<file path="src/rtl/mdl_abspgcntr_pkg.sv">
// -----------------------------------------------------------------------------
// mdl_abspgcntr_pkg
// Shared constants for the bit-serial absolute page counter of the 005297
// bubble controller: page range, absolute->relative mapping constants and
// the ROT20 slot indices at which the serial machinery acts.
// -----------------------------------------------------------------------------
package mdl_abspgcntr_pkg;

    // Page geometry.
    localparam int PGMAX          = 2052;                // highest valid absolute page, wrap point
    localparam int RELOFS         = 1299;                // relative page of absolute page 0
    localparam int ABS_GTE_THRESH = PGMAX - RELOFS + 1;  // 754: first abs page that maps to rel 0
    localparam int PG_W           = 12;                  // serial word width
    localparam int ROT_W          = 20;                  // slots per ROT20 frame

    // 12-bit constants streamed LSB-first by slot.
    localparam logic [PG_W-1:0] K_REL_LO = PG_W'(RELOFS);                       // 1299
    localparam logic [PG_W-1:0] K_REL_HI = PG_W'((2**PG_W) - ABS_GTE_THRESH);   // 3342 = -754 mod 4096
    localparam logic [PG_W-1:0] C_GTE    = PG_W'(ABS_GTE_THRESH);               // 754
    localparam logic [PG_W-1:0] C_MAX    = PG_W'(PGMAX);                        // 2052

    // Slot indices.
    localparam int SLOT_LSB   = 0;   // first serial bit
    localparam int SLOT_MSB   = 11;  // last serial bit
    localparam int SLOT_LATCH = 12;  // flags latched from the running comparators
    localparam int SLOT_CLR   = 19;  // frame bookkeeping: arm increment, reset comparators

    // Bit k of a 12-bit constant, selected by the active-low one-hot slot
    // vector; slots 12-19 yield 0.
    function automatic logic slot_const_bit(input logic [ROT_W-1:0] rot_n,
                                            input logic [PG_W-1:0]  konst);
        return |(~rot_n & {{(ROT_W-PG_W){1'b0}}, konst});
    endfunction

endpackage

</file>
<file path="src/rtl/mdl_abspgcntr_fa.sv">
// -----------------------------------------------------------------------------
// mdl_abspgcntr_fa
// One-bit full adder cell, used as the serial adder stage of the
// absolute->relative page conversion.
// Ports:
//   i_a, i_b, i_cin  addend bits and carry in
//   o_sum, o_cout    sum bit and carry out
// -----------------------------------------------------------------------------
module mdl_abspgcntr_fa (
    input  logic i_a,
    input  logic i_b,
    input  logic i_cin,
    output logic o_sum,
    output logic o_cout
);

    assign o_sum  = i_a ^ i_b ^ i_cin;
    assign o_cout = (i_a & i_b) | (i_cin & (i_a ^ i_b));

endmodule

</file>
<file path="src/rtl/mdl_abspgcntr.sv">
// -----------------------------------------------------------------------------
// mdl_abspgcntr
// Bit-serial absolute page counter. A 12-bit circulating shift register holds
// the current absolute page (0..2052); it is shifted out LSB-first during
// ROT20 slots 0-11 and incremented in the same pass when a page-advance
// request was collected in the previous frame. The equivalent relative page
// is produced alongside by a serial adder.
//
// Ports:
//   i_MCLK           master clock
//   i_RST_n          asynchronous active-low reset
//   i_CLK2M_PCEN_n   active-low clock enable; registers move only when 0
//   i_ROT20_n[19:0]  active-low one-hot slot timing
//   i_PGADV          page-advance request
//   o_ABSPGCNTR_LSB  serial absolute page, bit k in slot k
//   o_RELPG_LSB      serial relative page, bit k in slot k
//   o_ABSPG_GTE754   latched flag: stored page >= 754
//   o_ABSPG_ATMAX    latched flag: stored page == 2052
//   o_ABSPG_DBG      parallel copy of the page latched at slot 12
//                    (present only when ABSPGCNTR_DBG_EN is defined)
// -----------------------------------------------------------------------------
module mdl_abspgcntr
    import mdl_abspgcntr_pkg::*;
(
    input  logic             i_MCLK,
    input  logic             i_RST_n,
    input  logic             i_CLK2M_PCEN_n,
    input  logic [ROT_W-1:0] i_ROT20_n,
    input  logic             i_PGADV,
    output logic             o_ABSPGCNTR_LSB,
    output logic             o_RELPG_LSB,
    output logic             o_ABSPG_GTE754,
    output logic             o_ABSPG_ATMAX
`ifdef ABSPGCNTR_DBG_EN
    ,
    output logic [PG_W-1:0]  o_ABSPG_DBG
`endif
);

    // Timing decode.
    logic en;
    logic slot_shift;
    logic slot_latch;
    logic slot_clr;

    assign en         = ~i_CLK2M_PCEN_n;
    assign slot_shift = ~&i_ROT20_n[SLOT_MSB:SLOT_LSB];
    assign slot_latch = ~i_ROT20_n[SLOT_LATCH];
    assign slot_clr   = ~i_ROT20_n[SLOT_CLR];

    // State.
    logic [PG_W-1:0] sr_q,       sr_d;        // circulating page register
    logic            ic_q,       ic_d;        // incrementer carry
    logic            wrap_act_q, wrap_act_d;  // this frame's increment wraps to 0
    logic            inc_pend_q, inc_pend_d;  // request collected during the frame
    logic            ge_q,       ge_d;        // running "new page >= 754"
    logic            ne_q,       ne_d;        // running "new page != 2052"
    logic            gte_q,      gte_d;
    logic            atmax_q,    atmax_d;
    logic            rc_q,       rc_d;        // conversion adder carry

    // Serial datapath.
    logic nb;        // new bit entering the top of sr
    logic req;       // request as seen at this edge
    logic c_gte_k;
    logic c_max_k;
    logic k_bit;
    logic rel_cout;

    assign req     = inc_pend_q | i_PGADV;
    // A wrapping increment only happens from 2052, so forcing every new bit
    // to 0 yields page 0 without a compare on the full word.
    assign nb      = wrap_act_q ? 1'b0 : (sr_q[0] ^ ic_q);
    assign c_gte_k = slot_const_bit(i_ROT20_n, C_GTE);
    assign c_max_k = slot_const_bit(i_ROT20_n, C_MAX);
    // The offset depends on which half of the range the streamed page is in;
    // the flag latched at slot 12 of the previous frame describes exactly the
    // value streaming out now (pre-increment).
    assign k_bit   = slot_const_bit(i_ROT20_n, gte_q ? K_REL_HI : K_REL_LO);

    assign o_ABSPGCNTR_LSB = sr_q[0];
    assign o_ABSPG_GTE754  = gte_q;
    assign o_ABSPG_ATMAX   = atmax_q;

    mdl_abspgcntr_fa u_rel_fa (
        .i_a    (sr_q[0]),
        .i_b    (k_bit),
        .i_cin  (rc_q),
        .o_sum  (o_RELPG_LSB),
        .o_cout (rel_cout)
    );

    always_comb begin
        // NOTE: every _d defaults to its _q before any condition, so no path
        // through this block can leave a signal unassigned and infer a latch.
        sr_d       = sr_q;
        ic_d       = ic_q;
        wrap_act_d = wrap_act_q;
        inc_pend_d = inc_pend_q;
        ge_d       = ge_q;
        ne_d       = ne_q;
        gte_d      = gte_q;
        atmax_d    = atmax_q;
        rc_d       = rc_q;

        if (en) begin
            if (slot_shift) begin
                sr_d = {nb, sr_q[PG_W-1:1]};
                ic_d = sr_q[0] & ic_q;
                // LSB-first magnitude compare: a higher differing bit
                // overrides whatever the lower bits concluded.
                ge_d = (nb & ~c_gte_k) | (~(nb ^ c_gte_k) & ge_q);
                ne_d = ne_q | (nb ^ c_max_k);
                rc_d = rel_cout;
            end

            if (slot_latch) begin
                gte_d   = ge_q;
                atmax_d = ~ne_q;
            end

            if (slot_clr) begin
                ic_d       = req;
                wrap_act_d = req & atmax_q;
                inc_pend_d = 1'b0;
                ge_d       = 1'b1;   // equal so far counts as >=
                ne_d       = 1'b0;
                rc_d       = 1'b0;
            end else begin
                inc_pend_d = inc_pend_q | i_PGADV;
            end
        end
    end

    // NOTE: sequential state is written with non-blocking assignments only,
    // so every flop samples the pre-edge value of every other flop.
    always_ff @(posedge i_MCLK or negedge i_RST_n) begin
        if (!i_RST_n) begin
            sr_q       <= '0;
            ic_q       <= 1'b0;
            wrap_act_q <= 1'b0;
            inc_pend_q <= 1'b0;
            ge_q       <= 1'b0;
            ne_q       <= 1'b0;
            gte_q      <= 1'b0;
            atmax_q    <= 1'b0;
            rc_q       <= 1'b0;
        end else begin
            sr_q       <= sr_d;
            ic_q       <= ic_d;
            wrap_act_q <= wrap_act_d;
            inc_pend_q <= inc_pend_d;
            ge_q       <= ge_d;
            ne_q       <= ne_d;
            gte_q      <= gte_d;
            atmax_q    <= atmax_d;
            rc_q       <= rc_d;
        end
    end

`ifdef ABSPGCNTR_DBG_EN
    logic [PG_W-1:0] dbg_q, dbg_d;

    always_comb begin
        dbg_d = dbg_q;
        if (en && slot_latch) begin
            dbg_d = sr_q;
        end
    end

    always_ff @(posedge i_MCLK or negedge i_RST_n) begin
        if (!i_RST_n) begin
            dbg_q <= '0;
        end else begin
            dbg_q <= dbg_d;
        end
    end

    assign o_ABSPG_DBG = dbg_q;
`endif

endmodule

</file>
<file path="config.mk">
export PLATFORM = asap7
export DESIGN_NAME = mdl_abspgcntr
export DESIGN_NICKNAME = d
export VERILOG_FILES = /design/src/rtl/mdl_abspgcntr_pkg.sv /design/src/rtl/mdl_abspgcntr_fa.sv /design/src/rtl/mdl_abspgcntr.sv
export SDC_FILE = /design/constraint.sdc
export NUM_CORES = 1
export LEC_CHECK = 0
export BUFFER_PORTS_ARGS = -buffer_cell BUFx2_ASAP7_75t_R
export CAP_MARGIN = 15
export CORE_UTILIZATION = 54
export CORNER = WC
export DETAILED_ROUTE_END_ITERATION = 16
export PLACE_DENSITY = 0.86
export SLEW_MARGIN = 15
export SYNTH_ARGS = -nofsm -noshare
export SYNTH_HDL_FRONTEND = slang
export SYNTH_SLANG_ARGS = --single-unit
</file>
<file path="constraint.sdc">
# times in ps, capacitances in fF
create_clock -name i_MCLK -period 430 [get_ports i_MCLK]
set_input_delay 64.5 -clock i_MCLK [delete_from_list [all_inputs] [get_ports i_MCLK]]
set_output_delay 64.5 -clock i_MCLK [all_outputs]
set_load 1 [all_outputs]
</file>
==> out/qor.yml, run 1 <==
vias: 1215
place_hpwl_um: 225
yosysWarnings: 1
synth_cells: 104
grt_max_degree: 21
cts_sinks: 20
maxCapViolCount: 0
ys_seq_area_frac: 0.471
clock.fmax_mhz: 2130
critPathLaunchType: "register"
gp_congestion: 0.476
htree_levels: 1
fin_ws_ps: -38.9
worstPathRequired_ps: 366
wl_per_cell_um: 1.51
leakage_nw: 166
grt_pass1_vias: 1195
rows: 19
drc_errors: 0
drive_gt1_frac: 0.376
finalHoldViolCount: 0
setup_tns_ps: -38.9
violations: "setup timing"
overflow: 0
syn_area_per_cell_um2: 0.155
rsz0062_at_grt: "yes"
synth-main-ff-cell: "DFFASRHQNx1"
crit_type: "register to primary output"
synth_area_um2: 16.1
ys_async_sr_fraction: 1.00
diodes: 0
period_minus_slack_ps: 469
die_y_um: 7.46
ant_nets: 0
final_cells: 187
post_drt_via_cell_ratio: 6.50
clock-root-buffer: "BUFx2"
die_w_um: 7.46
insertion_delay_ps: 70
ys_types: 27
finalSetupViolCount: 1
port_buffers: 21
dp_slack_ps: 25.5
start_util: 0.581
peakVddDrop_uv: 3150
dp.cells: 179
dieArea_um2: 55.6
drtIter0Drc: 40
cp_max_fo: 2
drt_wl_total_um: 282
reg2reg_slack_ps: 100
cts_buffers: 3
clk_pin_slew_ps: 55
cts_tree: "done"
syn_to_final_growth_pct: 23.7
mostFrequentLayoutCells: "BUFx2 (30), DFFASRHQNx1 (20), TIEHIx1 (20)"
clk_path_buf_depth: 2
place_area_um2: 19.3
powerDensity_nw_per_um2: 5280
drt_pass1_iterations: 2
post-route-period-util: 1.09
grt_pass1_wl_um: 495
skew_ps: 6.39
core_area_um2: 27.7
holdWs_ps: 22.4
status: "complete, but fails checks"
synth-seq-cells: 20
ios: 28
final_common_cell: "BUFx2"
relSlewSlack: 0.408
endpoint_kind: "primary output"
gr-usage-all-layers: 0.0659
stdcell_area_um2: 19.9
hold_class: "input port to async pin"
drv_slew: 0
crit_arrival_ps: 404
worst_pin_slew_ps: 189
fin_nets: 175
==> final cells by class <==
cell class / instances / area [um2]
clock buffer: 3 / 0.219
clock inverter: 1 / 0.0729
fill: 143 / 7.81
inverter: 12 / 0.539
multi-input combinational: 65 / 7.44
sequential: 20 / 7.58
tap: 38 / 1.11
tie: 20 / 0.875
timing repair buffer: 28 / 2.06
==> power breakdown <==
group | internal [W] | leakage, nW | switching [W]
clock | 0.00000646 | 3.89 | 0.0000137
combinational | 0.0000158 | 109 | 0.0000146
sequential | 0.0000481 | 53.5 | 0.00000613
==> Yosys cell counts (all sizes together), types with 2 or more instances <==
library cell	count	area share
NOR2	3	0.016
OA21	5	0.032
NAND2	5	0.027
OAI21	4	0.029
AO21	3	0.017
AND2	2	0.011
AND4	3	0.019
DFFASRHQN	20	0.47
AND3	3	0.017
AOI21	13	0.094
INV	12	0.033
OR3	3	0.016
BUF	6	0.031
OA211	12	0.087
AND5	2	0.025
==> layer usage <==
layer  track usage  wire length (um)  vias to the layer above  part of all wire
M7               0                 0                        -                 0
M6               0                 0                        0                 0
M5          0.0281                17                        0             0.060
M4          0.0181                26                       24             0.092
M3           0.142               153                       88              0.54
M2           0.133                86                      664              0.30
M1               -                 -                      439                 -
==> critical path, cell delays in order (launching register included) <==
cell and delay [ps]:
DFFASRHQNx1 109, INVx2 19, AO21x1 25, AND4x1 46
OAI21x1 24, FAx1 64, INVx1 19, BUFx3 27
==> sequential cells by signal, indices dropped and copies added (netlist names) <==
signal,cells
sr_q,12
ge_q,1
ic_q,1
inc_pend_q,1
ne_q,1
o_ABSPG_ATMAX,1
o_ABSPG_GTE754,1
rc_q,1
wrap_act_q,1
==> worst paths after layout <==
kind,cells past startpoint,end,from
worst max-delay path,7,o_RELPG_LSB,o_ABSPG_GTE754
worst min-delay path,2,o_ABSPG_ATMAX,i_RST_n
worst max register to register,4,sr_q[11],sr_q[0]
worst min register to register,1,sr_q[8],sr_q[8]
max in group asynchronous,2,sr_q[0],i_RST_n
min in group i_MCLK,3,wrap_act_q,i_PGADV
==> cell families (layout without fill, tap and decap cells) <==
kind of cell,count (synthesis),after routing,synth area share
buf+inv,18,44,0.0635
xor+xnor,1,1,0.00997
other cells,1,20,0.00272
flops,20,20,0.471
compound gates,42,42,0.307
fa+ha+maj,1,1,0.0127
simple gates,21,21,0.132
==> stage by stage <==
| stage | total power (W) | utilization |
|---|---|---|
| 2_1_floorplan | 0.0000769 | - |
| 3_3_place_gp | 0.0000835 | 0.696 |
| 3_5_place_dp | 0.0000845 | 0.696 |
| 4_1_cts | 0.000105 | 0.713 |
| 5_1_grt | 0.000109 | 0.718 |
| 6_report | 0.000105 | 0.718 |
==> what timing repair did <==
item / 4_1_cts / 5_1_grt
gates resized for setup: 2 / 0
hold buffers: 0 / 1
endpoints found under the setup margin: 1 / 1
hold endpoints to repair: 0 / 3
pin swaps: 2 / 0
setup buffers: 2 / 1
Power figures use the tool's default switching activity.
==> run 2, diff against run 1 <==
--- a/config.mk
+++ b/config.mk
@@ -7,10 +7,10 @@
 export LEC_CHECK = 0
 export BUFFER_PORTS_ARGS = -buffer_cell BUFx2_ASAP7_75t_R
 export CAP_MARGIN = 15
-export CORE_UTILIZATION = 54
+export CORE_UTILIZATION = 58
 export CORNER = WC
 export DETAILED_ROUTE_END_ITERATION = 16
-export PLACE_DENSITY = 0.86
+export PLACE_DENSITY = 0.91
 export SLEW_MARGIN = 15
 export SYNTH_ARGS = -nofsm -noshare
 export SYNTH_HDL_FRONTEND = slang
==> constraint.sdc (replaced) <==
# times in ps, capacitances in fF
create_clock -name i_MCLK -period 600 [get_ports i_MCLK]
set_input_delay 90 -clock i_MCLK [delete_from_list [all_inputs] [get_ports i_MCLK]]
set_output_delay 90 -clock i_MCLK [all_outputs]
set_load 1 [all_outputs]
==> run 2 against run 1 <==
Against the previous run:
- the run now ends clean
- worst hold slack better by 5.5 ps
- global-route usage up 0.082 points
- worst setup slack better by 130 ps
- wire length down 4.6%
- sequential power down 28%
- cell area down 2.7%
- core utilization up 0.21 points
- highest routed layer unchanged
==> out/qor.yml, run 2 (synthesis gave the netlist of run 1 again) <==
start_util: 0.598  # +0.0180
clock.fmax_mhz: 1970
status: "finished, final reports clean"
regToRegStartpoint: "sr_q[0]"
dp_slack_ps: 175  # +149 ps
place_hpwl_um: 214  # -4.8%
comb_power_share: 0.277  # -0.014
insertion_delay_ps: 70  # about the same
mostFrequentLayoutCells: "BUFx2 (24), DFFASRHQNx1 (20), TIEHIx1 (20)"
pwr-share-clk: 0.194  # +0.002
largest_reg_flops: 12  # unchanged
worst_pin_slew_ps: 189  # +0.0362 ps
overflow: 0  # unchanged
dieArea_um2: 52.8  # -5.1%
critPathLaunchType: "register"
rows: 19  # unchanged
clock-root-buffer: "BUFx2"
die_w_um: 7.27  # -2.6%
clk_pin_slew_ps: 57  # about the same
powerDensity_nw_per_um2: 3820  # -28%
worstPathRequired_ps: 510  # +145 ps
hold_class: "input port to async pin"
die_y_um: 7.27  # -2.6%
r2r-end: "sr_q[11]"
fillers: 137  # -4.2%
drv_slew: 0  # unchanged
final_cells: 180  # -3.7%
switching_share: 0.328  # -0.000580
seqPwrFrac: 0.529  # +0.012
drive_gt1_frac: 0.338  # -0.0378
ios: 28  # unchanged
holdWs_ps: 28.0  # +5.54 ps
core_area_um2: 26.9  # -3.0%
drt_wl_total_um: 269  # -4.6%
maxCapViolCount: 0  # unchanged
endpoint_kind: "primary output"
htree_levels: 1  # unchanged
post-route-period-util: 0.847
wl_m2_um: 88  # +2.3%
cts_tree: "done"
syn_to_final_growth_pct: 20.3
dp.cells: 176  # -1.7%
leakage_nw: 157  # -5.3%
drc_errors: 0  # unchanged
clk_path_buf_depth: 2  # unchanged
wl_m4_um: 24  # -7.7%
p_switching_w: 0.0000242  # -30%
ant_nets: 0  # unchanged
cts_buffers: 3  # unchanged
r2r_cells: 4  # unchanged
cp_max_fo: 3  # +1
setup_tns_ps: 0  # +38.9 ps
gr-usage-all-layers: 0.0667  # +0.000816
grt_max_degree: 21  # unchanged
fin_nets: 168  # -4.0%
vias: 1159  # -4.6%
fin_ws_ps: 91.9  # +131 ps
peakVddDrop_uv: 2190  # -30%
post_drt_via_cell_ratio: 6.44  # -0.90%
grt_pass1_wl_um: 452  # -8.7%
rsz0062_at_grt: "no"
port_buffers: 21  # unchanged
hold_buffers: 0  # unchanged
reg2reg_slack_ps: 263  # +163 ps
crit_type: "register to primary output"
relSlewSlack: 0.408  # about the same
cts_sinks: 20  # unchanged
drtIter0Drc: 23  # -43%
regMostFlops: "sr_q"
period_minus_slack_ps: 508
drt_pass1_iterations: 3  # +1
wl_per_cell_um: 1.49  # -0.90%
wl_m3_um: 137  # -10%
gp_congestion: 0.470  # -1.2%
finalHoldViolCount: 0  # unchanged
postCtsSetupBuffers: 0  # -2
skew_ps: 7.43  # +1.04 ps
multiInputGateArea_um2: 7.44  # unchanged
p_int_w: 0.0000495  # -30%
cts-resized-gates: 0  # -2
finalSetupViolCount: 0  # -1
crit_arrival_ps: 418  # +14 ps
diodes: 0  # unchanged
regArea_um2: 7.58  # unchanged
final_common_cell: "BUFx2"
grt_pass1_vias: 1145  # -4.2%
## run 2: cell count changes in the layout (fill, tap and decap cells not counted), sizes merged
cell / change
BUF: -7
## run 2: how the worst max path moves through the flow
stage / startpoint / end / cells past startpoint
detailed placement: o_ABSPG_GTE754 / o_RELPG_LSB / 7
global placement: o_ABSPG_GTE754 / o_RELPG_LSB / 7
floorplan: o_ABSPG_GTE754 / o_RELPG_LSB / 6
CTS: o_ABSPG_GTE754 / o_RELPG_LSB / 7
finish: o_ABSPG_GTE754 / o_RELPG_LSB / 7
global route: o_ABSPG_GTE754 / o_RELPG_LSB / 7
## run 2: layout make-up
type / instances / area share
tie: 20 / 0.0452
tap: 38 / 0.0573
multi-input combinational: 65 / 0.384
sequential: 20 / 0.392
clock inverter: 1 / 0.00377
inverter: 12 / 0.0271
clock buffer: 3 / 0.0113
timing repair buffer: 21 / 0.0791
## run 2: per-stage QoR
step | total power (W) | utilization | instance area (um2)
after global placement | 0.0000597 | 0.709 | 19.1
after detailed placement | 0.0000604 | 0.709 | 19.1
after CTS | 0.0000740 | 0.720 | 19.3
after global routing | 0.0000762 | 0.720 | 19.3
final | 0.0000738 | 0.720 | 19.3
after floorplan | 0.0000551 | - | 16.9
## run 2: per-layer routing
metal | vias up | track usage | share of wire
M1 | 425 | - | -
M2 | 639 | 0.140 | 0.33
M3 | 75 | 0.140 | 0.51
M4 | 20 | 0.0162 | 0.089
M5 | 0 | 0.0307 | 0.071
M6 | 0 | 0 | 0
M7 | - | 0 | 0
## run 2: critical path: stages, from the launching register on
cell and delay (ps):
DFFASRHQNx1 108, INVx1 32, AO21x1 30, AND4x1 50, OAI21x1 23, FAx1 59
INVx1 18, BUFx2 29
## run 2: power by group through the flow
stage,clock network [W],registers [W],logic (W)
2_1_floorplan,0,0.0000392,0.0000159
3_3_place_gp,0,0.0000397,0.0000201
3_5_place_dp,0,0.0000399,0.0000204
4_1_cts,0.0000144,0.0000390,0.0000205
5_1_grt,0.0000152,0.0000394,0.0000216
6_report,0.0000143,0.0000390,0.0000204
==> run 3, diff against run 2 <==
--- a/config.mk
+++ b/config.mk
@@ -7,10 +7,10 @@
 export LEC_CHECK = 0
 export BUFFER_PORTS_ARGS = -buffer_cell BUFx2_ASAP7_75t_R
 export CAP_MARGIN = 15
-export CORE_UTILIZATION = 58
+export CORE_UTILIZATION = 49
 export CORNER = WC
 export DETAILED_ROUTE_END_ITERATION = 16
-export PLACE_DENSITY = 0.91
+export PLACE_DENSITY = 0.83
 export SLEW_MARGIN = 15
 export SYNTH_ARGS = -nofsm -noshare
 export SYNTH_HDL_FRONTEND = slang
==> constraint.sdc (replaced) <==
# times in ps, capacitances in fF
create_clock -name i_MCLK -period 460 [get_ports i_MCLK]
set_input_delay 69 -clock i_MCLK [delete_from_list [all_inputs] [get_ports i_MCLK]]
set_output_delay 69 -clock i_MCLK [all_outputs]
set_load 1 [all_outputs]
==> run 3 against run 2 <==
Against the previous run:
- the run now ends with setup timing unresolved
- critical path depth did not move
- die area rose by 13%
- register-to-register slack got worse by 140 ps
- worst hold slack got worse by 23 ps
- global-route usage fell by 0.88 points
- cell count rose by 2.8%
- clock power rose by 30%
- worst setup slack got worse by 96 ps
- power rose by 32%
- critical path type unchanged
==> out/qor.yml, run 3 (synthesis gave the netlist of run 1 again) <==
clock.fmax_mhz: 2150
powerDensity_nw_per_um2: 4940  # +30%
reg2reg_slack_ps: 121  # -141 ps
status: "complete, but fails checks"
crit_chain: "INVx2 -> AO21x1 -> AND4x1 -> OAI21x1 -> FAx1 -> INVx1 -> BUFx3"
diodes: 0  # unchanged
rows: 20  # +1
core_area_um2: 30.6  # +14%
critPathLaunchType: "register"
power_w: 0.0000971  # +32%
finalHoldViolCount: 0  # unchanged
path_delay_family: "flip-flops"
clk_path_buf_depth: 2  # unchanged
drv_slew: 0  # unchanged
ios: 28  # unchanged
worst_pin_slew_ps: 192  # +2.80 ps
peakVddDrop_uv: 3250  # +48%
r2r_cells: 4  # unchanged
cts_buffers: 3  # unchanged
grt_pass1_wl_um: 450  # -0.44%
overflow: 0  # unchanged
gr-usage-all-layers: 0.0579  # -0.00880
wl_per_cell_um: 1.42  # -5.2%
hold_class: "input port to async pin"
endpoint_kind: "primary output"
insertion_delay_ps: 69  # about the same
drive_gt1_frac: 0.359  # +0.0206
path_buf_inv: 3  # unchanged
maxCapViolCount: 0  # unchanged
regToRegStartpoint: "sr_q[0]"
drt_wl_total_um: 262  # -2.6%
r2r-end: "sr_q[11]"
violations: "setup timing"
cts_sinks: 20  # unchanged
drtIter0Drc: 59  # +160%
skew_ps: 7.53  # +0.100 ps
vias: 1156  # -0.26%
clk_pin_slew_ps: 57  # about the same
final_cells: 185  # +2.8%
largest_reg_flops: 12  # unchanged
relSlewSlack: 0.399  # -0.00875
holdWs_ps: 5.21  # -22.8 ps
period_minus_slack_ps: 464
ant_nets: 0  # unchanged
start_util: 0.525  # -0.0732
fin_nets: 171  # +1.8%
worstPathRequired_ps: 391  # -119 ps
crit_arrival_ps: 395  # -23 ps
wl_m4_um: 23  # -4.2%
post-route-period-util: 1.01
die_y_um: 7.73  # +6.4%
mostFrequentLayoutCells: "BUFx2 (26), DFFASRHQNx1 (20), TIEHIx1 (20)"
critical_path.max_stage_delay_ps: 109  # about the same
dp.cells: 179  # +1.7%
rsz0062_at_grt: "yes"
regMostFlops: "sr_q"
fin_ws_ps: -4.27  # -96.2 ps
wl_m3_um: 122  # -11%
drt_pass1_iterations: 2  # -1
fillers: 158  # +15%
finalSetupViolCount: 1  # +1
cts_tree: "done"
die_w_um: 7.73  # +6.4%
grt_max_degree: 21  # unchanged
clock-root-buffer: "BUFx2"
htree_levels: 1  # unchanged
wl_m2_um: 94  # +6.8%
dieArea_um2: 59.7  # +13%
crit_slowest_cell: "DFFASRHQNx1"
crit_type: "register to primary output"
port_buffers: 21  # unchanged
post_drt_via_cell_ratio: 6.25  # -3.0%
final_common_cell: "BUFx2"
leakage_nw: 162  # +2.7%
cp_max_fo: 2  # -1
grt_pass1_vias: 1079  # -5.8%
place_hpwl_um: 210  # -1.7%
gp_congestion: 0.490  # +4.1%
syn_to_final_growth_pct: 22.2
drc_errors: 0  # unchanged
run 3: changes by cell type in the layout (fill, tap and decap cells not counted):
cell   previous run  this run
INVx2             0         1
INVx1            12        11
BUFx2            24        26
BUFx3             0         1
run 3: worst max-delay path by stage:
stage	from	to	slack (ps)	cells past startpoint
CTS	o_ABSPG_GTE754	o_RELPG_LSB	-11	7
global route	o_ABSPG_GTE754	o_RELPG_LSB	-23	7
finish	o_ABSPG_GTE754	o_RELPG_LSB	-4	7
global placement	o_ABSPG_GTE754	o_RELPG_LSB	58	7
floorplan	o_ABSPG_GTE754	o_RELPG_LSB	88	6
detailed placement	o_ABSPG_GTE754	o_RELPG_LSB	54	7
run 3: through the flow:
stage                     worst slack, ps  setup TNS [ps]   util  instance area (um2)
after floorplan                      87.8               0      -                 16.9
after global placement               57.8               0  0.627                 19.2
after detailed placement             54.1               0  0.627                 19.2
after CTS                           -11.4           -11.4  0.642                 19.7
after global routing                -23.1           -23.1  0.642                 19.7
final                               -4.27           -4.27  0.642                 19.7
run 3: layout make-up:
class                   count  area, um2  area share
flip-flops and latches     20       7.58       0.386
multi-input cells          65       7.44       0.378
repair buffers             24       1.76      0.0898
well taps                  40       1.17      0.0593
tie cells                  20      0.875      0.0445
inverters                  12      0.539      0.0274
clock buffers               3      0.219      0.0111
clock inverters             1     0.0729     0.00371
run 3: routing by layer:
metal | track usage | share of wire | vias to the layer above
M1 | - | - | 431
M5 | 0.0351 | 0.084 | 0
M7 | 0 | 0 | -
M4 | 0.0161 | 0.088 | 21
M3 | 0.105 | 0.47 | 71
M2 | 0.132 | 0.36 | 633
M6 | 0 | 0 | 0
run 3: timing repair:
action	4_1_cts	5_1_grt
pin swaps	2	1
gates resized for setup	2	0
setup buffers	2	0
hold buffers	0	0
endpoints found under the setup margin	1	1
cloned	0	0
run 3: worst register-to-register path, delay by kind of cell, from the launching register on:
kind	cells	stage delay [ps]
AND/OR/NAND/NOR	1	20
AO/OA/AOI/OAI	2	80
XOR/XNOR	1	75
flip-flops	1	130
run 3: where the power goes:
group | internal [W] | switching (W) | total [W]
Combinational | 0.0000143 | 0.0000133 | 0.0000278
Clock | 0.00000603 | 0.0000126 | 0.0000186
Sequential | 0.0000450 | 0.00000571 | 0.0000508
Total | 0.0000653 | 0.0000317 | 0.0000971
